===== src/rtl/vctrl_reg_sequencer.sv =====
// Write-side initiator for the vector control register file: latches one configuration
// request and writes vl (reg 0) and the matmul row/col thermometer masks (regs 31, 30, 29).
module vctrl_reg_sequencer #(
  parameter int WIDTH       = 32,
  parameter int LOG2NUMREGS = 5,
  parameter int MATSIZE     = 8,
  parameter int CNTW        = 8
) (
  input  logic                   clk,
  input  logic                   reset,
  input  logic                   req_valid,
  output logic                   req_ready,
  input  logic [WIDTH-1:0]       req_vl,
  input  logic [CNTW-1:0]        req_a_rows,
  input  logic [CNTW-1:0]        req_a_cols,
  input  logic [CNTW-1:0]        req_b_cols,
  input  logic [3:0]             req_fields,
  input  logic                   wr_grant,
  output logic [LOG2NUMREGS-1:0] c_reg,
  output logic [WIDTH-1:0]       c_writedatain,
  output logic                   c_we,
  output logic                   busy,
  output logic                   done
);

  typedef enum logic [1:0] {IDLE, WRITE, DONE} state_t;

  localparam logic [LOG2NUMREGS-1:0] REG_VL     = '0;
  localparam logic [LOG2NUMREGS-1:0] REG_A_ROWS = {LOG2NUMREGS{1'b1}};
  localparam logic [LOG2NUMREGS-1:0] REG_A_COLS = {LOG2NUMREGS{1'b1}} - LOG2NUMREGS'(1);
  localparam logic [LOG2NUMREGS-1:0] REG_B_COLS = {LOG2NUMREGS{1'b1}} - LOG2NUMREGS'(2);

  state_t             state_q;
  logic               req_ready_q;
  logic               busy_q;
  logic               done_q;
  logic [3:0]         pend_q;
  logic [3:0]         pend_d;
  logic [3:0]         cur_oh;
  logic [WIDTH-1:0]   vl_q;
  logic [MATSIZE-1:0] m_a_rows_q, m_a_cols_q, m_b_cols_q;
  logic [MATSIZE-1:0] m_a_rows_d, m_a_cols_d, m_b_cols_d;

  // Thermometer bit i is set when the count exceeds i; counts >= MATSIZE saturate to all ones.
  generate
    for (genvar gi = 0; gi < MATSIZE; gi++) begin : g_therm
      assign m_a_rows_d[gi] = (int'(req_a_rows) > gi);
      assign m_a_cols_d[gi] = (int'(req_a_cols) > gi);
      assign m_b_cols_d[gi] = (int'(req_b_cols) > gi);
    end
  endgenerate

  // Lowest-order pending field is the one currently presented on the port.
  assign cur_oh = pend_q & (~pend_q + 4'd1);

  always_comb begin
    c_reg         = '0;
    c_writedatain = '0;
    c_we          = 1'b0;
    if (state_q == WRITE) begin
      c_we = wr_grant && !reset && (pend_q != 4'd0);
      if (cur_oh[0]) begin
        c_reg         = REG_VL;
        c_writedatain = vl_q;
      end else if (cur_oh[1]) begin
        c_reg         = REG_A_ROWS;
        c_writedatain = WIDTH'(m_a_rows_q);
      end else if (cur_oh[2]) begin
        c_reg         = REG_A_COLS;
        c_writedatain = WIDTH'(m_a_cols_q);
      end else if (cur_oh[3]) begin
        c_reg         = REG_B_COLS;
        c_writedatain = WIDTH'(m_b_cols_q);
      end
    end
  end

  assign pend_d = c_we ? (pend_q & ~cur_oh) : pend_q;

  always_ff @(posedge clk) begin
    if (reset) begin
      state_q     <= IDLE;
      req_ready_q <= 1'b1;
      busy_q      <= 1'b0;
      done_q      <= 1'b0;
      pend_q      <= '0;
      vl_q        <= '0;
      m_a_rows_q  <= '0;
      m_a_cols_q  <= '0;
      m_b_cols_q  <= '0;
    end else begin
      case (state_q)
        IDLE: begin
          if (req_valid && req_ready_q) begin
            vl_q        <= req_vl;
            m_a_rows_q  <= m_a_rows_d;
            m_a_cols_q  <= m_a_cols_d;
            m_b_cols_q  <= m_b_cols_d;
            pend_q      <= req_fields;
            req_ready_q <= 1'b0;
            busy_q      <= 1'b1;
            if (req_fields != 4'd0) begin
              state_q <= WRITE;
            end else begin
              state_q <= DONE;
              done_q  <= 1'b1;
            end
          end
        end
        WRITE: begin
          pend_q <= pend_d;
          if (pend_d == 4'd0) begin
            state_q <= DONE;
            done_q  <= 1'b1;
          end
        end
        DONE: begin
          state_q     <= IDLE;
          done_q      <= 1'b0;
          busy_q      <= 1'b0;
          req_ready_q <= 1'b1;
        end
        default: begin
          state_q     <= IDLE;
          done_q      <= 1'b0;
          busy_q      <= 1'b0;
          req_ready_q <= 1'b1;
        end
      endcase
    end
  end

  assign req_ready = req_ready_q;
  assign busy      = busy_q;
  assign done      = done_q;

endmodule


===== config.mk =====
export PLATFORM = asap7
export DESIGN_NAME = vctrl_reg_sequencer
export DESIGN_NICKNAME = d
export VERILOG_FILES = /design/src/rtl/vctrl_reg_sequencer.sv
export SDC_FILE = /design/constraint.sdc
export NUM_CORES = 1
export LEC_CHECK = 0
export CELL_PAD_IN_SITES_DETAIL_PLACEMENT = 1
export CELL_PAD_IN_SITES_GLOBAL_PLACEMENT = 1
export CORE_ASPECT_RATIO = 1.2
export CORE_UTILIZATION = 48
export CORNER = BC
export DETAILED_ROUTE_END_ITERATION = 7
export DONT_BUFFER_PORTS = 1
export PLACE_DENSITY = 0.91
export SYNTH_ARGS = -nofsm -noshare
export SYNTH_HDL_FRONTEND = slang
export SYNTH_SLANG_ARGS = --single-unit
export TNS_END_PERCENT = 10

===== constraint.sdc =====
# times in ps, capacitances in fF
create_clock -name clk -period 210 [get_ports clk]
set_input_delay 10.5 -clock clk [delete_from_list [all_inputs] [get_ports clk]]
set_output_delay 10.5 -clock clk [all_outputs]
set_load 5 [all_outputs]

After elaboration in Yosys (flattened, before gate mapping)
Index checks and enable logic that the tools add are counted.
{ "totals": {"input_bits": 64, "rom_bits": 0, "latchBits": 0, "reg_bits": 65, "word_cells": 83, "memories": 0, "ram_bits": 0} }
{ "op_classes": {"n_div": 0, "reduce_logical": 14, "n_shift": 0, "addsub": 1, "mul": 0, "magnitude_cmp": 24, "muxes": 26, "bitwise_logic": 5, "n_eq_ne": 4} }
{ "ops": {"columns": ["op", "count"], "rows": [
  ["$gt A8 B3 Y1 const B", 12],
  ["$mux W32", 2],
  ["$gt A8 B1 Y1 const B", 6],
  ["$gt A8 B2 Y1 const B", 6],
  ["$mux W5", 5],
  ["$mux W8", 3],
  ["$and A4 B4 Y4", 2],
  ["$mux W4", 2],
  ["$not A4 Y4", 2],
  ["$pmux W4 S2", 1],
  ["$reduce_and A2 Y1", 4],
  ["$reduce_bool A4 Y1", 2],
  ["$mux W1", 6],
  ["$mux W2", 3],
  ["$pmux W1 S2", 3],
  ["$add A4 B1 Y4 const B", 1],
  ["$logic_not A4 Y1", 1],
  ["$ne A2 B2 Y1 const B", 2],
  ["$pmux W2 S2", 1],
  ["$logic_and A1 B1 Y1", 3],
  ["$reduce_and A3 Y1", 1],
  ["$eq A2 B1 Y1 const B", 1],
  ["$logic_not A2 Y1", 1],
  ["$ne A2 B1 Y1 const B", 1],
  ["other kinds (3)", 3]
]} }

Longest topological paths before layout
Gate-level depths: netlist (run 1).
{ "depth": {"depth_word": 9, "ltp_mapped": 7, "mapped_depth_nobuf": 5} }

Worst setup path before layout (run 1)
Ideal clock, no wire load.
{ "synth_timing": {"path_kind": "register to register", "startpoint": "register state_q[1]", "endpoint": "register m_a_rows_q[2]", "slack_ps": 35.1, "setup_time_ps": 15.2, "stages_incl_launch_ff": 8, "required_ps": 194.8, "arrival_time_ps": 159.7, "cell_sequence": "DFFHQNx1 > BUFx4f > INVx2 > OR4x1 > BUFx3 > BUFx6f > NAND2x1 > OA211x2"} }
{ "synth_between": {"elab_chain_cells": 2} }
{ "synth_lines": {"columns": ["element", "line", "text"], "rows": [
  ["start, declared", "33", "state_t state_q;"],
  ["start signal, assigned", "82", "state_q <= IDLE;"],
  ["start signal, assigned", "103", "state_q <= WRITE;"],
  ["start signal, assigned", "105", "state_q <= DONE;"],
  ["$logic_not A2 Y1", "92", "case (state_q)"],
  ["$reduce_and A2 Y1 (no source line)", null, null],
  ["end signal, assigned", "96", "m_a_rows_q <= m_a_rows_d;"],
  ["end, declared", "41", "logic [MATSIZE-1:0] m_a_rows_q, m_a_cols_q, m_b_cols_q;"]
]} }
Every way passes these cells.
A chain may end at the register's enable or synchronous reset.

Final worst setup path (run 1)
{ "layout_timing": {"startpoint": "register pend_q[2]", "endpoint": "output c_writedatain[1]"} }
{ "layout_between": {"elab_chain_cells": 8} }
{ "layout_lines": {"columns": ["element", "line", "text"], "rows": [
  ["start, declared", "37", "logic [3:0] pend_q;"],
  ["start signal, assigned", "99", "pend_q <= req_fields;"],
  ["start signal, assigned", "111", "pend_q <= pend_d;"],
  ["$not A4 Y4", "54", "assign cur_oh = pend_q & (~pend_q + 4'd1);"],
  ["$add A4 B1 Y4", "54", null],
  ["$and A4 B4 Y4 *", "54", null],
  ["$mux W8", "71", "end else if (cur_oh[3]) begin"],
  ["$mux W8 *", "68", "end else if (cur_oh[2]) begin"],
  ["$mux W8 *", "65", "end else if (cur_oh[1]) begin"],
  ["$mux W32 *", "62", "if (cur_oh[0]) begin"],
  ["$mux W32 *", "60", "if (state_q == WRITE) begin"],
  ["end, declared", "20", "output logic [WIDTH-1:0] c_writedatain,"]
]} }
Every way passes the cells marked *; elsewhere a longest branch is shown, timed or not.

==> results of run 1 <==
-- worst reg2reg max path: cells and delay by family (launching register included) --
family / cells / stage delay (ps)
compound gates: 1 / 23
flops: 1 / 41
buf+inv: 4 / 59
simple gates: 2 / 75
-- final cells by class --
cell class                 count  area [sq um]  share of cell area
clock buffer                  12          2.23              0.0343
multi-input combinational    240          24.6               0.379
tap                           80          2.33              0.0358
inverter                      28          1.31              0.0202
clock inverter                 4         0.598             0.00918
sequential                    65          19.0               0.291
timing repair buffer         191          15.0               0.231
-- flip-flops by register name, summed over array words and instances (netlist names) --
signal and count:
vl_q 32, state_q 2, busy 1, m_b_cols_q 8, pend_q 4, m_a_rows_q 8, req_ready 1, done 1
m_a_cols_q 8
-- layout by cell type, fill, tap and decap left out, types with 4 or more instances in the layout --
master / Yosys / layout
DFFHQNx1_ASAP7_75t_R: 65 / 64
BUFx4_ASAP7_75t_R: 0 / 9
INVx1_ASAP7_75t_R: 25 / 23
AO21x1_ASAP7_75t_R: 11 / 11
AO32x1_ASAP7_75t_R: 8 / 8
NOR2x1_ASAP7_75t_R: 36 / 36
INVx2_ASAP7_75t_R: 2 / 4
NAND2x1_ASAP7_75t_R: 48 / 47
OR3x1_ASAP7_75t_R: 15 / 15
OA211x2_ASAP7_75t_R: 55 / 55
BUFx6f_ASAP7_75t_R: 4 / 4
AOI21x1_ASAP7_75t_R: 6 / 6
OA21x2_ASAP7_75t_R: 12 / 12
BUFx3_ASAP7_75t_R: 3 / 45
AND2x2_ASAP7_75t_R: 8 / 6
AND3x1_ASAP7_75t_R: 12 / 11
OAI22x1_ASAP7_75t_R: 10 / 10
BUFx2_ASAP7_75t_R: 25 / 141
-- layer usage --
metal	vias to the layer above	wire [um]	track usage
M5	0	82	0.0416
M2	2378	519	0.239
M1	1625	-	-
M7	-	0	0
M3	305	777	0.251
M6	0	0	0
M4	88	150	0.0354
-- power by group through the flow --
stage	logic [W]	registers, W	clock network, W
after CTS	0.000370	0.000595	0.000509
after detailed placement	0.000299	0.000610	0
after floorplan	0.000284	0.000600	0
final	0.000416	0.000598	0.000516
after global routing	0.000429	0.000599	0.000530
after global placement	0.000294	0.000609	0
-- logic make-up after synthesis --
| group | Yosys count | share of synthesized area |
|---|---|---|
| simple gates | 131 | 0.245 |
| compound gates | 109 | 0.267 |
| flops | 65 | 0.399 |
| buf+inv | 62 | 0.0881 |
-- worst paths after layout --
kind | to | slack (ps) | depth (start not counted) | startpoint
setup / recovery | c_writedatain[1] | 0.1 | 5 | pend_q[2]
hold / removal | m_a_cols_q[7] | 0.4 | 2 | req_a_cols[6]
setup reg to reg | vl_q[11] | 5 | 7 | state_q[0]
hold reg to reg | m_b_cols_q[5] | 51 | 2 | m_b_cols_q[5]
-- through the flow --
step                area (sq um)  setup WS (ps)  std cells  hold slack, ps  utilization
floorplan                   47.5           35.1        367            16.6            -
global placement            50.7           33.2        453            6.35        0.521
detailed placement          50.7           31.5        453            6.75        0.521
CTS                         61.4          -2.99        573           -13.2        0.630
global route                65.1          -3.99        620          -0.929        0.668
finish                      65.1          0.149        620           0.384        0.668
-- repair_timing --
item	CTS	global route
hold buffers	102	38
cloned	1	0
setup buffers	1	9
endpoints found under the hold margin	58	38
pin swaps	3	2
setup endpoints to repair	34	35
resized for setup	6	3
==> flow_results.xml, run 1 <==
<?xml version="1.0" encoding="UTF-8"?>
<metrics>
  <group name="power">
    <metric name="p_sw_frac" unit="">0.306</metric>
    <metric name="power.share.sequential" unit="">0.391</metric>
    <metric name="cellInternalPower" unit="W">0.00106</metric>
    <metric name="p_leak" unit="nW">40.8</metric>
    <metric name="power.share.combinational" unit="">0.272</metric>
    <metric name="worst_ir_drop_vdd" unit="mV">7.60</metric>
    <metric name="design_power_total" unit="W">0.00153</metric>
    <metric name="net-switching-power" unit="W">0.000467</metric>
    <metric name="clockPowerShare" unit="">0.337</metric>
    <metric name="powerDensity" unit="nW/um^2">23500</metric>
  </group>
  <group name="synth">
    <metric name="ys_top_cells_by_area" unit="">DFFHQNx1_ASAP7_75t_R 40%, OA211x2_ASAP7_75t_R 14%, NAND2x1_ASAP7_75t_R 8.8%</metric>
    <metric name="ys.warnings.count" unit="">1</metric>
    <metric name="synthArstFlopShare" unit="">0</metric>
    <metric name="seq_area_frac_synth" unit="">0.399</metric>
    <metric name="avgSynthCellArea" unit="sq um">0.129</metric>
    <metric name="synth_commonest_cells" unit="">65 x DFFHQNx1_ASAP7_75t_R, 55 x OA211x2_ASAP7_75t_R, 48 x NAND2x1_ASAP7_75t_R, 36 x NOR2x1_ASAP7_75t_R</metric>
    <metric name="netlist.area_leader.share" unit="">0.399</metric>
    <metric name="syn_nets" unit="">431</metric>
    <metric name="yosys_most_used_dff" unit="">DFFHQNx1_ASAP7_75t_R</metric>
    <metric name="netlist_area" unit="sq um">47.5</metric>
    <metric name="yosys.cell_count.top_type" unit="">DFFHQNx1_ASAP7_75t_R</metric>
    <metric name="postSynthCellCount" unit="">367</metric>
    <metric name="synth_cell_types" unit="">27</metric>
    <metric name="synth_top_cell_by_area" unit="">DFFHQNx1_ASAP7_75t_R</metric>
    <metric name="postSynthRegisterBits" unit="">65</metric>
  </group>
  <group name="finish">
    <metric name="proportion_of_layout_cells_with_a_drive_suffix_above_1" unit="">0.544</metric>
    <metric name="n_fill_cell" unit="">782</metric>
    <metric name="num_antenna_cells" unit="">0</metric>
    <metric name="fin_nets" unit="">599</metric>
    <metric name="syn_to_final_growth" unit="%">37.1</metric>
  </group>
  <group name="placement">
    <metric name="gpl.final_weighted_congestion" unit="">0.511</metric>
    <metric name="port_buffers" unit="">0</metric>
    <metric name="place.detailed.hpwl" unit="um">786</metric>
  </group>
  <group name="sta">
    <metric name="post-route-min-period" unit="ps">210</metric>
    <metric name="clock-skew-final" unit="ps">2.72</metric>
    <metric name="fmax" unit="MHz">4770</metric>
    <metric name="maxSlewViolCount" unit="">0</metric>
    <metric name="slew-limit-headroom" unit="">0.693</metric>
    <metric name="timing.setup.tns" unit="ps">0</metric>
    <metric name="worst-slew-pin-transition" unit="ps">98.3</metric>
    <metric name="setup_viol_count_final" unit="">0</metric>
    <metric name="rsz0062_at_grt" unit="">true</metric>
    <metric name="number_of_hold_violations_in_the_final_report" unit="">0</metric>
    <metric name="timing.final.crit_share" unit="">0.999</metric>
  </group>
  <group name="worst_setup_path">
    <metric name="critPathCaptureType" unit="">primary output</metric>
    <metric name="critical_path.cell_chain" unit="">INVx2, NAND2x2, OAI22x1, AO32x1, OA21x2</metric>
    <metric name="worstPathRequired" unit="ps">200</metric>
    <metric name="critPathBufInv" unit="">1</metric>
    <metric name="kind_of_cell_adding_the_most_delay_to_the_critical_path" unit="">compound AO/OA/AOI/OAI gates</metric>
    <metric name="critPathKind" unit="">register to primary output</metric>
    <metric name="cp.arrival" unit="ps">199</metric>
    <metric name="critPathMaxStageDelay" unit="ps">52</metric>
    <metric name="start_kind" unit="">register</metric>
    <metric name="worst-path-max-fanout" unit="">8</metric>
    <metric name="cpMaxStageDelayCell" unit="">DFFHQNx2_ASAP7_75t_R</metric>
  </group>
  <group name="clocking">
    <metric name="cts_max_level" unit="">3</metric>
    <metric name="cts_root_buffer" unit="">BUFx4_ASAP7_75t_R</metric>
    <metric name="tritoncts" unit="">done</metric>
    <metric name="clkTransAtPathRegs" unit="ps">19</metric>
    <metric name="clkLatencyLatePin" unit="ps">47</metric>
    <metric name="clock_sink_count" unit="">65</metric>
    <metric name="numCtsBuffers" unit="">9</metric>
    <metric name="max_buffers_root_to_sink" unit="">2</metric>
  </group>
  <group name="global_routing">
    <metric name="via_count_of_the_first_global_routing_pass" unit="">3989</metric>
    <metric name="grt_max_degree" unit="">60</metric>
    <metric name="global_route_wire_length_before_repair" unit="um">2090</metric>
    <metric name="grt_overflow_total" unit="">0</metric>
    <metric name="globalRouteTotalUtil" unit="">0.117</metric>
  </group>
  <group name="route">
    <metric name="detail_route.drc_violations" unit="">0</metric>
    <metric name="routed_wire_length_per_instance" unit="um">2.47</metric>
    <metric name="count_of_routing_violations_after_the_opening_detailed_route_iteration" unit="">142</metric>
    <metric name="wirelength" unit="um">1530</metric>
    <metric name="via_per_inst" unit="">7.09</metric>
    <metric name="vias" unit="">4396</metric>
    <metric name="final_antenna_net_count" unit="">0</metric>
    <metric name="drt-pass1-iter-count" unit="">4</metric>
  </group>
  <group name="floorplan">
    <metric name="placeableCoreArea" unit="sq um">97.4</metric>
    <metric name="die_width" unit="um">11.1</metric>
    <metric name="num_io_pins" unit="">105</metric>
    <metric name="rows" unit="">40</metric>
    <metric name="initial_core_util" unit="">0.487</metric>
    <metric name="fp.dieArea" unit="sq um">143</metric>
    <metric name="chipHeight" unit="um">12.9</metric>
  </group>
  <group name="min_path">
    <metric name="holdCritPathClass" unit="">primary input to register</metric>
  </group>
  <group name="flow_run">
    <metric name="max_cap_viol_count" unit="">0</metric>
  </group>
  <group name="run_status">
    <metric name="run_status" unit="">complete, no violations</metric>
  </group>
</metrics>
(Power assumes the default switching activity.)
==> inputs of run 2 (changes only) <==
--- a/config.mk
+++ b/config.mk
@@ -5,7 +5,7 @@
 export SDC_FILE = /design/constraint.sdc
 export NUM_CORES = 1
 export LEC_CHECK = 0
-export CELL_PAD_IN_SITES_DETAIL_PLACEMENT = 1
+export CELL_PAD_IN_SITES_DETAIL_PLACEMENT = 0
 export CELL_PAD_IN_SITES_GLOBAL_PLACEMENT = 1
 export CORE_ASPECT_RATIO = 1.2
 export CORE_UTILIZATION = 48
@@ -13,6 +13,7 @@
 export DETAILED_ROUTE_END_ITERATION = 7
 export DONT_BUFFER_PORTS = 1
 export PLACE_DENSITY = 0.91
+export SETUP_SLACK_MARGIN = 50.0
 export SYNTH_ARGS = -nofsm -noshare
 export SYNTH_HDL_FRONTEND = slang
 export SYNTH_SLANG_ARGS = --single-unit
==> run 2 against run 1 <==
Net effect:
- the run now ends with setup timing unresolved
- critical endpoint is now vl_q[11]
- global-route usage is 2.4 points lower
- clock skew is 0.19 ps lower
- hold slack better by 1.3 ps
- first-iteration DRC count is 7.0% lower
- combinational power is 5.0% higher
- die area stayed put
- sequential power is 3% higher
- fmax is 0.98% lower
- largest cell class unchanged
- power is 2.0% lower
==> flow_results.xml, run 2 (synthesis gave the netlist of run 1 again) <==
<?xml version="1.0" encoding="UTF-8"?>
<metrics>
  <group name="finish">
    <metric name="num_antenna_cells" unit="">0</metric>
    <metric name="largest_register_ff_count" unit="">32</metric>
    <metric name="syn_to_final_growth" unit="%">45.6</metric>
    <metric name="mostFrequentLayoutCell" unit="">BUFx2_ASAP7_75t_R</metric>
    <metric name="core_util_final" unit="">0.710</metric>
    <metric name="registers.top_by_ff_count" unit="">vl_q</metric>
    <metric name="proportion_of_layout_cells_with_a_drive_suffix_above_1" unit="">0.657</metric>
    <metric name="top_library_cells_by_usage_in_the_layout_fill_and_taps_aside" unit="">131 x BUFx2_ASAP7_75t_R, 63 x DFFHQNx1_ASAP7_75t_R, 55 x OA211x2_ASAP7_75t_R, 41 x NAND2x2_ASAP7_75t_R</metric>
    <metric name="fin_nets" unit="">589</metric>
  </group>
  <group name="sta">
    <metric name="worst-slew-pin-transition" unit="ps">105</metric>
    <metric name="post-route-min-period" unit="ps">212</metric>
    <metric name="fmax" unit="MHz">4720</metric>
    <metric name="number_of_hold_violations_in_the_final_report" unit="">0</metric>
    <metric name="clock-skew-final" unit="ps">2.53</metric>
    <metric name="setup_viol_count_final" unit="">4</metric>
    <metric name="hold_slack_final" unit="ps">1.70</metric>
    <metric name="maxSlewViolCount" unit="">0</metric>
    <metric name="rsz0062_at_grt" unit="">true</metric>
    <metric name="final_critical_path_setup_slack" unit="ps">-1.93</metric>
    <metric name="timing.setup.tns" unit="ps">-2.25</metric>
    <metric name="timing.final.crit_share" unit="">1.01</metric>
    <metric name="slew-limit-headroom" unit="">0.672</metric>
  </group>
  <group name="global_routing">
    <metric name="via_count_of_the_first_global_routing_pass" unit="">3640</metric>
    <metric name="grt_overflow_total" unit="">0</metric>
    <metric name="globalRouteTotalUtil" unit="">0.0932</metric>
    <metric name="grt_max_degree" unit="">54</metric>
    <metric name="global_route_wire_length_before_repair" unit="um">1700</metric>
  </group>
  <group name="worst_setup_path">
    <metric name="start_kind" unit="">register</metric>
    <metric name="worstPathRequired" unit="ps">249</metric>
    <metric name="critPathCaptureType" unit="">register</metric>
    <metric name="worst-path-max-fanout" unit="">49</metric>
    <metric name="r2r-end" unit="">vl_q[11]</metric>
    <metric name="cp.arrival" unit="ps">251</metric>
    <metric name="reg2reg_from" unit="">state_q[0]</metric>
    <metric name="setup.reg_to_reg.worst_slack" unit="ps">-2</metric>
    <metric name="worst-r2r-cell-count" unit="">6</metric>
    <metric name="critPathKind" unit="">register to register</metric>
  </group>
  <group name="clocking">
    <metric name="clkTransAtPathRegs" unit="ps">16</metric>
    <metric name="clock_sink_count" unit="">65</metric>
    <metric name="tritoncts" unit="">done</metric>
    <metric name="max_buffers_root_to_sink" unit="">2</metric>
    <metric name="numCtsBuffers" unit="">9</metric>
    <metric name="clkLatencyLatePin" unit="ps">46</metric>
    <metric name="cts_max_level" unit="">3</metric>
    <metric name="cts_root_buffer" unit="">BUFx4_ASAP7_75t_R</metric>
  </group>
  <group name="floorplan">
    <metric name="num_io_pins" unit="">105</metric>
    <metric name="chipHeight" unit="um">12.9</metric>
    <metric name="rows" unit="">40</metric>
    <metric name="initial_core_util" unit="">0.487</metric>
    <metric name="fp.dieArea" unit="sq um">143</metric>
    <metric name="die_width" unit="um">11.1</metric>
    <metric name="placeableCoreArea" unit="sq um">97.4</metric>
  </group>
  <group name="route">
    <metric name="drt-pass1-iter-count" unit="">4</metric>
    <metric name="routed_wire_length_per_instance" unit="um">2.04</metric>
    <metric name="via_per_inst" unit="">6.74</metric>
    <metric name="wirelength" unit="um">1250</metric>
    <metric name="final_antenna_net_count" unit="">0</metric>
    <metric name="vias" unit="">4110</metric>
    <metric name="count_of_routing_violations_after_the_opening_detailed_route_iteration" unit="">132</metric>
    <metric name="detail_route.drc_violations" unit="">0</metric>
  </group>
  <group name="flow_run">
    <metric name="max_cap_viol_count" unit="">0</metric>
  </group>
  <group name="run_status">
    <metric name="run_status" unit="">finished, violations left</metric>
    <metric name="violations" unit="">setup timing</metric>
  </group>
  <group name="power">
    <metric name="powerDensity" unit="nW/um^2">21700</metric>
    <metric name="cellInternalPower" unit="W">0.00105</metric>
    <metric name="p_sw_frac" unit="">0.301</metric>
    <metric name="power.share.combinational" unit="">0.292</metric>
    <metric name="p_leak" unit="nW">46.4</metric>
    <metric name="clockPowerShare" unit="">0.297</metric>
    <metric name="power.share.sequential" unit="">0.411</metric>
    <metric name="net-switching-power" unit="W">0.000451</metric>
    <metric name="worst_ir_drop_vdd" unit="mV">8.32</metric>
  </group>
  <group name="placement">
    <metric name="gpl.final_weighted_congestion" unit="">0.513</metric>
    <metric name="detailedPlace.worstSlack" unit="ps">27.1</metric>
    <metric name="port_buffers" unit="">0</metric>
    <metric name="place.detailed.hpwl" unit="um">719</metric>
  </group>
  <group name="min_path">
    <metric name="hold_path_startpoint" unit="">req_a_cols[6]</metric>
    <metric name="holdCritPathClass" unit="">primary input to register</metric>
    <metric name="worst_hold_path.endpoint" unit="">m_a_cols_q[7]</metric>
    <metric name="hold_path_depth" unit="">2</metric>
  </group>
</metrics>
run 2: how the worst max path moves through the flow:
| stage | to | start | slack (ps) |
|---|---|---|---|
| after floorplan | m_a_rows_q[2] | state_q[0] | 39 |
| after global placement | m_b_cols_q[1] | state_q[0] | 29 |
| after detailed placement | m_b_cols_q[1] | state_q[0] | 27 |
| after CTS | c_writedatain[0] | pend_q[0] | 12 |
| after global routing | c_writedatain[0] | pend_q[0] | -3 |
| final | vl_q[11] | state_q[0] | -2 |
run 2: what timing repair did:
| item | CTS | global route |
|---|---|---|
| gates resized for setup | 11 | 116 |
| endpoints found under the hold margin | 57 | 16 |
| gates cloned | 0 | 3 |
| hold buffers | 102 | 28 |
| pin swaps | 10 | 112 |
| endpoints found under the setup margin | 94 | 99 |
| setup buffers | 9 | 2 |
run 2: area by class of cell:
type | count | area (sq um)
fill | 422 | 28.3
multi-input combinational | 241 | 28.2
sequential | 65 | 19.0
timing repair buffer | 180 | 16.0
tap | 80 | 2.33
clock buffer | 14 | 2.13
inverter | 28 | 1.34
clock inverter | 2 | 0.146
run 2: through the flow:
step                      cells  power [W]  cell area, sq um
after global routing        610    0.00153              69.1
after global placement      450   0.000897              50.4
after floorplan             367   0.000894              47.9
final                       610    0.00150              69.1
after detailed placement    450   0.000900              50.4
after CTS                   577    0.00140              61.3
run 2: power by group through the flow:
stage,clock network [W],logic [W],registers [W]
6_report,0.000445,0.000437,0.000616
2_1_floorplan,0,0.000293,0.000600
5_1_grt,0.000463,0.000451,0.000619
3_3_place_gp,0,0.000287,0.000610
4_1_cts,0.000447,0.000356,0.000595
3_5_place_dp,0,0.000290,0.000610
run 2: worst max-delay path, stage by stage (launching register included):
cell and delay [ps]:
DFFHQNx1_ASAP7_75t_R 41, BUFx3_ASAP7_75t_R 17, INVx4_ASAP7_75t_R 7, OR4x2_ASAP7_75t_R 39
BUFx16f_ASAP7_75t_R 23, NAND2x2_ASAP7_75t_R 24, OA211x2_ASAP7_75t_R 22
run 2: layer usage:
metal | vias up | track usage | routed length [um]
M3 | 275 | 0.188 | 646
M5 | 0 | 0.0439 | 65
M4 | 74 | 0.0281 | 118
M7 | - | 0 | 0
M1 | 1607 | - | -
M6 | 0 | 0 | 0
M2 | 2154 | 0.196 | 417
==> inputs of run 3 (changes only) <==
--- a/config.mk
+++ b/config.mk
@@ -13,6 +13,7 @@
 export DETAILED_ROUTE_END_ITERATION = 7
 export DONT_BUFFER_PORTS = 1
 export PLACE_DENSITY = 0.91
+export RECOVER_POWER = 100
 export SETUP_SLACK_MARGIN = 50.0
 export SYNTH_ARGS = -nofsm -noshare
 export SYNTH_HDL_FRONTEND = slang
==> run 3 against run 2 <==
Net effect:
- the flow now finishes without violations
- global-route usage did not move
- wire length increased by 0.24%
- die area stayed put
- via count is 0.19% higher
- register-to-register slack better by 7 ps
- clock power barely moved
- sequential cell count unchanged
- sequential power hardly changed
- critical path type is now register to primary output
- highest routed layer unchanged
==> flow_results.xml, run 3 (synthesis gave the netlist of run 1 again) <==
<?xml version="1.0" encoding="UTF-8"?>
<metrics>
  <group name="route">
    <metric name="drt-pass1-iter-count" unit="">3</metric>
    <metric name="count_of_routing_violations_after_the_opening_detailed_route_iteration" unit="">104</metric>
    <metric name="final_antenna_net_count" unit="">0</metric>
    <metric name="m2_layer_wirelength_in_the_final_routing" unit="um">422</metric>
    <metric name="vias" unit="">4118</metric>
    <metric name="wirelength" unit="um">1250</metric>
    <metric name="via_per_inst" unit="">6.75</metric>
    <metric name="wl_m4" unit="um">114</metric>
    <metric name="detailroute.wirelength.m3" unit="um">646</metric>
    <metric name="routed_wire_length_per_instance" unit="um">2.05</metric>
    <metric name="detail_route.drc_violations" unit="">0</metric>
  </group>
  <group name="worst_setup_path">
    <metric name="setup.worst_path.start" unit="">pend_q[0]</metric>
    <metric name="setup.reg_to_reg.worst_slack" unit="ps">5</metric>
    <metric name="critPathCaptureType" unit="">primary output</metric>
    <metric name="worstSetupEndpoint" unit="">c_writedatain[0]</metric>
    <metric name="start_kind" unit="">register</metric>
    <metric name="critPathKind" unit="">register to primary output</metric>
    <metric name="r2r-end" unit="">vl_q[11]</metric>
    <metric name="worst-path-max-fanout" unit="">5</metric>
    <metric name="reg2reg_from" unit="">state_q[0]</metric>
    <metric name="worst-r2r-cell-count" unit="">6</metric>
    <metric name="worstPathRequired" unit="ps">200</metric>
    <metric name="cp.arrival" unit="ps">196</metric>
  </group>
  <group name="finish">
    <metric name="syn_to_final_growth" unit="%">45.1</metric>
    <metric name="num_antenna_cells" unit="">0</metric>
    <metric name="finish.cell_count_without_fillers" unit="">610</metric>
    <metric name="largest_register_ff_count" unit="">32</metric>
    <metric name="proportion_of_layout_cells_with_a_drive_suffix_above_1" unit="">0.651</metric>
    <metric name="mostFrequentLayoutCell" unit="">BUFx2_ASAP7_75t_R</metric>
    <metric name="top_library_cells_by_usage_in_the_layout_fill_and_taps_aside" unit="">134 x BUFx2_ASAP7_75t_R, 63 x DFFHQNx1_ASAP7_75t_R, 55 x OA211x2_ASAP7_75t_R, 40 x NAND2x2_ASAP7_75t_R, 23 x INVx1_ASAP7_75t_R</metric>
    <metric name="fin_nets" unit="">589</metric>
    <metric name="registers.top_by_ff_count" unit="">vl_q</metric>
  </group>
  <group name="clocking">
    <metric name="clkLatencyLatePin" unit="ps">46</metric>
    <metric name="cts_root_buffer" unit="">BUFx4_ASAP7_75t_R</metric>
    <metric name="max_buffers_root_to_sink" unit="">2</metric>
    <metric name="clock_sink_count" unit="">65</metric>
    <metric name="numCtsBuffers" unit="">9</metric>
    <metric name="tritoncts" unit="">done</metric>
    <metric name="clkTransAtPathRegs" unit="ps">16</metric>
    <metric name="cts_max_level" unit="">3</metric>
  </group>
  <group name="sta">
    <metric name="setup_viol_count_final" unit="">0</metric>
    <metric name="clock-skew-final" unit="ps">2.61</metric>
    <metric name="hold_slack_final" unit="ps">1.91</metric>
    <metric name="worst-slew-pin-transition" unit="ps">102</metric>
    <metric name="timing.final.crit_share" unit="">0.985</metric>
    <metric name="maxSlewViolCount" unit="">0</metric>
    <metric name="slew-limit-headroom" unit="">0.681</metric>
    <metric name="final_critical_path_setup_slack" unit="ps">3.23</metric>
    <metric name="fmax" unit="MHz">4840</metric>
    <metric name="post-route-min-period" unit="ps">207</metric>
    <metric name="rsz0062_at_grt" unit="">true</metric>
    <metric name="number_of_hold_violations_in_the_final_report" unit="">0</metric>
  </group>
  <group name="global_routing">
    <metric name="grt_max_degree" unit="">54</metric>
    <metric name="grt_overflow_total" unit="">0</metric>
    <metric name="via_count_of_the_first_global_routing_pass" unit="">3640</metric>
    <metric name="global_route_wire_length_before_repair" unit="um">1700</metric>
    <metric name="globalRouteTotalUtil" unit="">0.0932</metric>
  </group>
  <group name="power">
    <metric name="p_leak" unit="nW">46.0</metric>
    <metric name="net-switching-power" unit="W">0.000451</metric>
    <metric name="power.share.sequential" unit="">0.412</metric>
    <metric name="design_power_total" unit="W">0.00149</metric>
    <metric name="power.share.combinational" unit="">0.289</metric>
    <metric name="p_sw_frac" unit="">0.302</metric>
    <metric name="powerDensity" unit="nW/um^2">21700</metric>
    <metric name="cellInternalPower" unit="W">0.00104</metric>
    <metric name="worst_ir_drop_vdd" unit="mV">8.26</metric>
    <metric name="clockPowerShare" unit="">0.299</metric>
  </group>
  <group name="floorplan">
    <metric name="rows" unit="">40</metric>
    <metric name="placeableCoreArea" unit="sq um">97.4</metric>
    <metric name="fp.dieArea" unit="sq um">143</metric>
    <metric name="die_width" unit="um">11.1</metric>
    <metric name="chipHeight" unit="um">12.9</metric>
    <metric name="num_io_pins" unit="">105</metric>
    <metric name="initial_core_util" unit="">0.487</metric>
  </group>
  <group name="placement">
    <metric name="port_buffers" unit="">0</metric>
    <metric name="place.detailed.hpwl" unit="um">719</metric>
    <metric name="detailedPlace.worstSlack" unit="ps">27.1</metric>
    <metric name="gpl.final_weighted_congestion" unit="">0.513</metric>
    <metric name="dp_cells" unit="">450</metric>
  </group>
  <group name="run_status">
    <metric name="run_status" unit="">complete, no violations</metric>
  </group>
  <group name="min_path">
    <metric name="holdCritPathClass" unit="">primary input to register</metric>
  </group>
  <group name="flow_run">
    <metric name="max_cap_viol_count" unit="">0</metric>
  </group>
</metrics>
run 3: worst min-delay path by stage:
stage / from / end / slack (ps) / cells after the start
after global routing: req_a_cols[2] / m_a_cols_q[6] / 0.04 / 3
after detailed placement: reset / state_q[0] / 6 / 1
after CTS: req_vl[2] / vl_q[2] / -17 / 2
after floorplan: req_fields[0] / pend_q[0] / 17 / 2
after global placement: reset / state_q[0] / 6 / 1
final: req_a_cols[6] / m_a_cols_q[7] / 2 / 2
run 3: timing repair:
action	in CTS	in global routing
pin swaps	10	112
cloned	0	3
endpoints found under the hold margin	57	16
resized for setup	11	116
endpoints found under the setup margin	94	99
setup buffers	9	2
hold buffers	102	28
run 3: cell type report:
cell class                 instances  area, sq um
tap                               80         2.33
inverter                          28         1.33
timing repair buffer             180         15.8
clock inverter                     2        0.146
multi-input combinational        241         28.1
fill                             428         28.5
sequential                        65         19.0
clock buffer                      14         2.13
run 3: critical path: stages (launching register included):
cell	delay, ps
DFFHQNx1_ASAP7_75t_R	43
BUFx3_ASAP7_75t_R	16
BUFx6f_ASAP7_75t_R	12
AND3x4_ASAP7_75t_R	23
AND2x4_ASAP7_75t_R	15
AO221x1_ASAP7_75t_R	21
AND2x4_ASAP7_75t_R	18
run 3: power by group through the flow:
stage          clock network [W]  logic, W  registers [W]
6_report                0.000446  0.000432       0.000616
5_1_grt                 0.000463  0.000447       0.000619
4_1_cts                 0.000447  0.000356       0.000595
3_5_place_dp                   0  0.000290       0.000610
3_3_place_gp                   0  0.000287       0.000610
2_1_floorplan                  0  0.000293       0.000600
run 3: per-layer routing:
| layer | vias up | GRT usage | part of all wire |
|---|---|---|---|
| M2 | 2159 | 0.196 | 0.34 |
| M5 | 0 | 0.0439 | 0.053 |
| M1 | 1607 | - | - |
| M6 | 0 | 0 | 0 |
| M7 | - | 0 | 0 |
| M4 | 77 | 0.0281 | 0.091 |
| M3 | 275 | 0.188 | 0.52 |
run 3: per-stage QoR:
step | utilization | area (sq um) | TNS (ps)
final | 0.707 | 68.9 | 0
after global routing | 0.707 | 68.9 | -9.05
after global placement | 0.517 | 50.4 | 0
after detailed placement | 0.517 | 50.4 | 0
after CTS | 0.630 | 61.3 | 0
after floorplan | - | 47.9 | 0
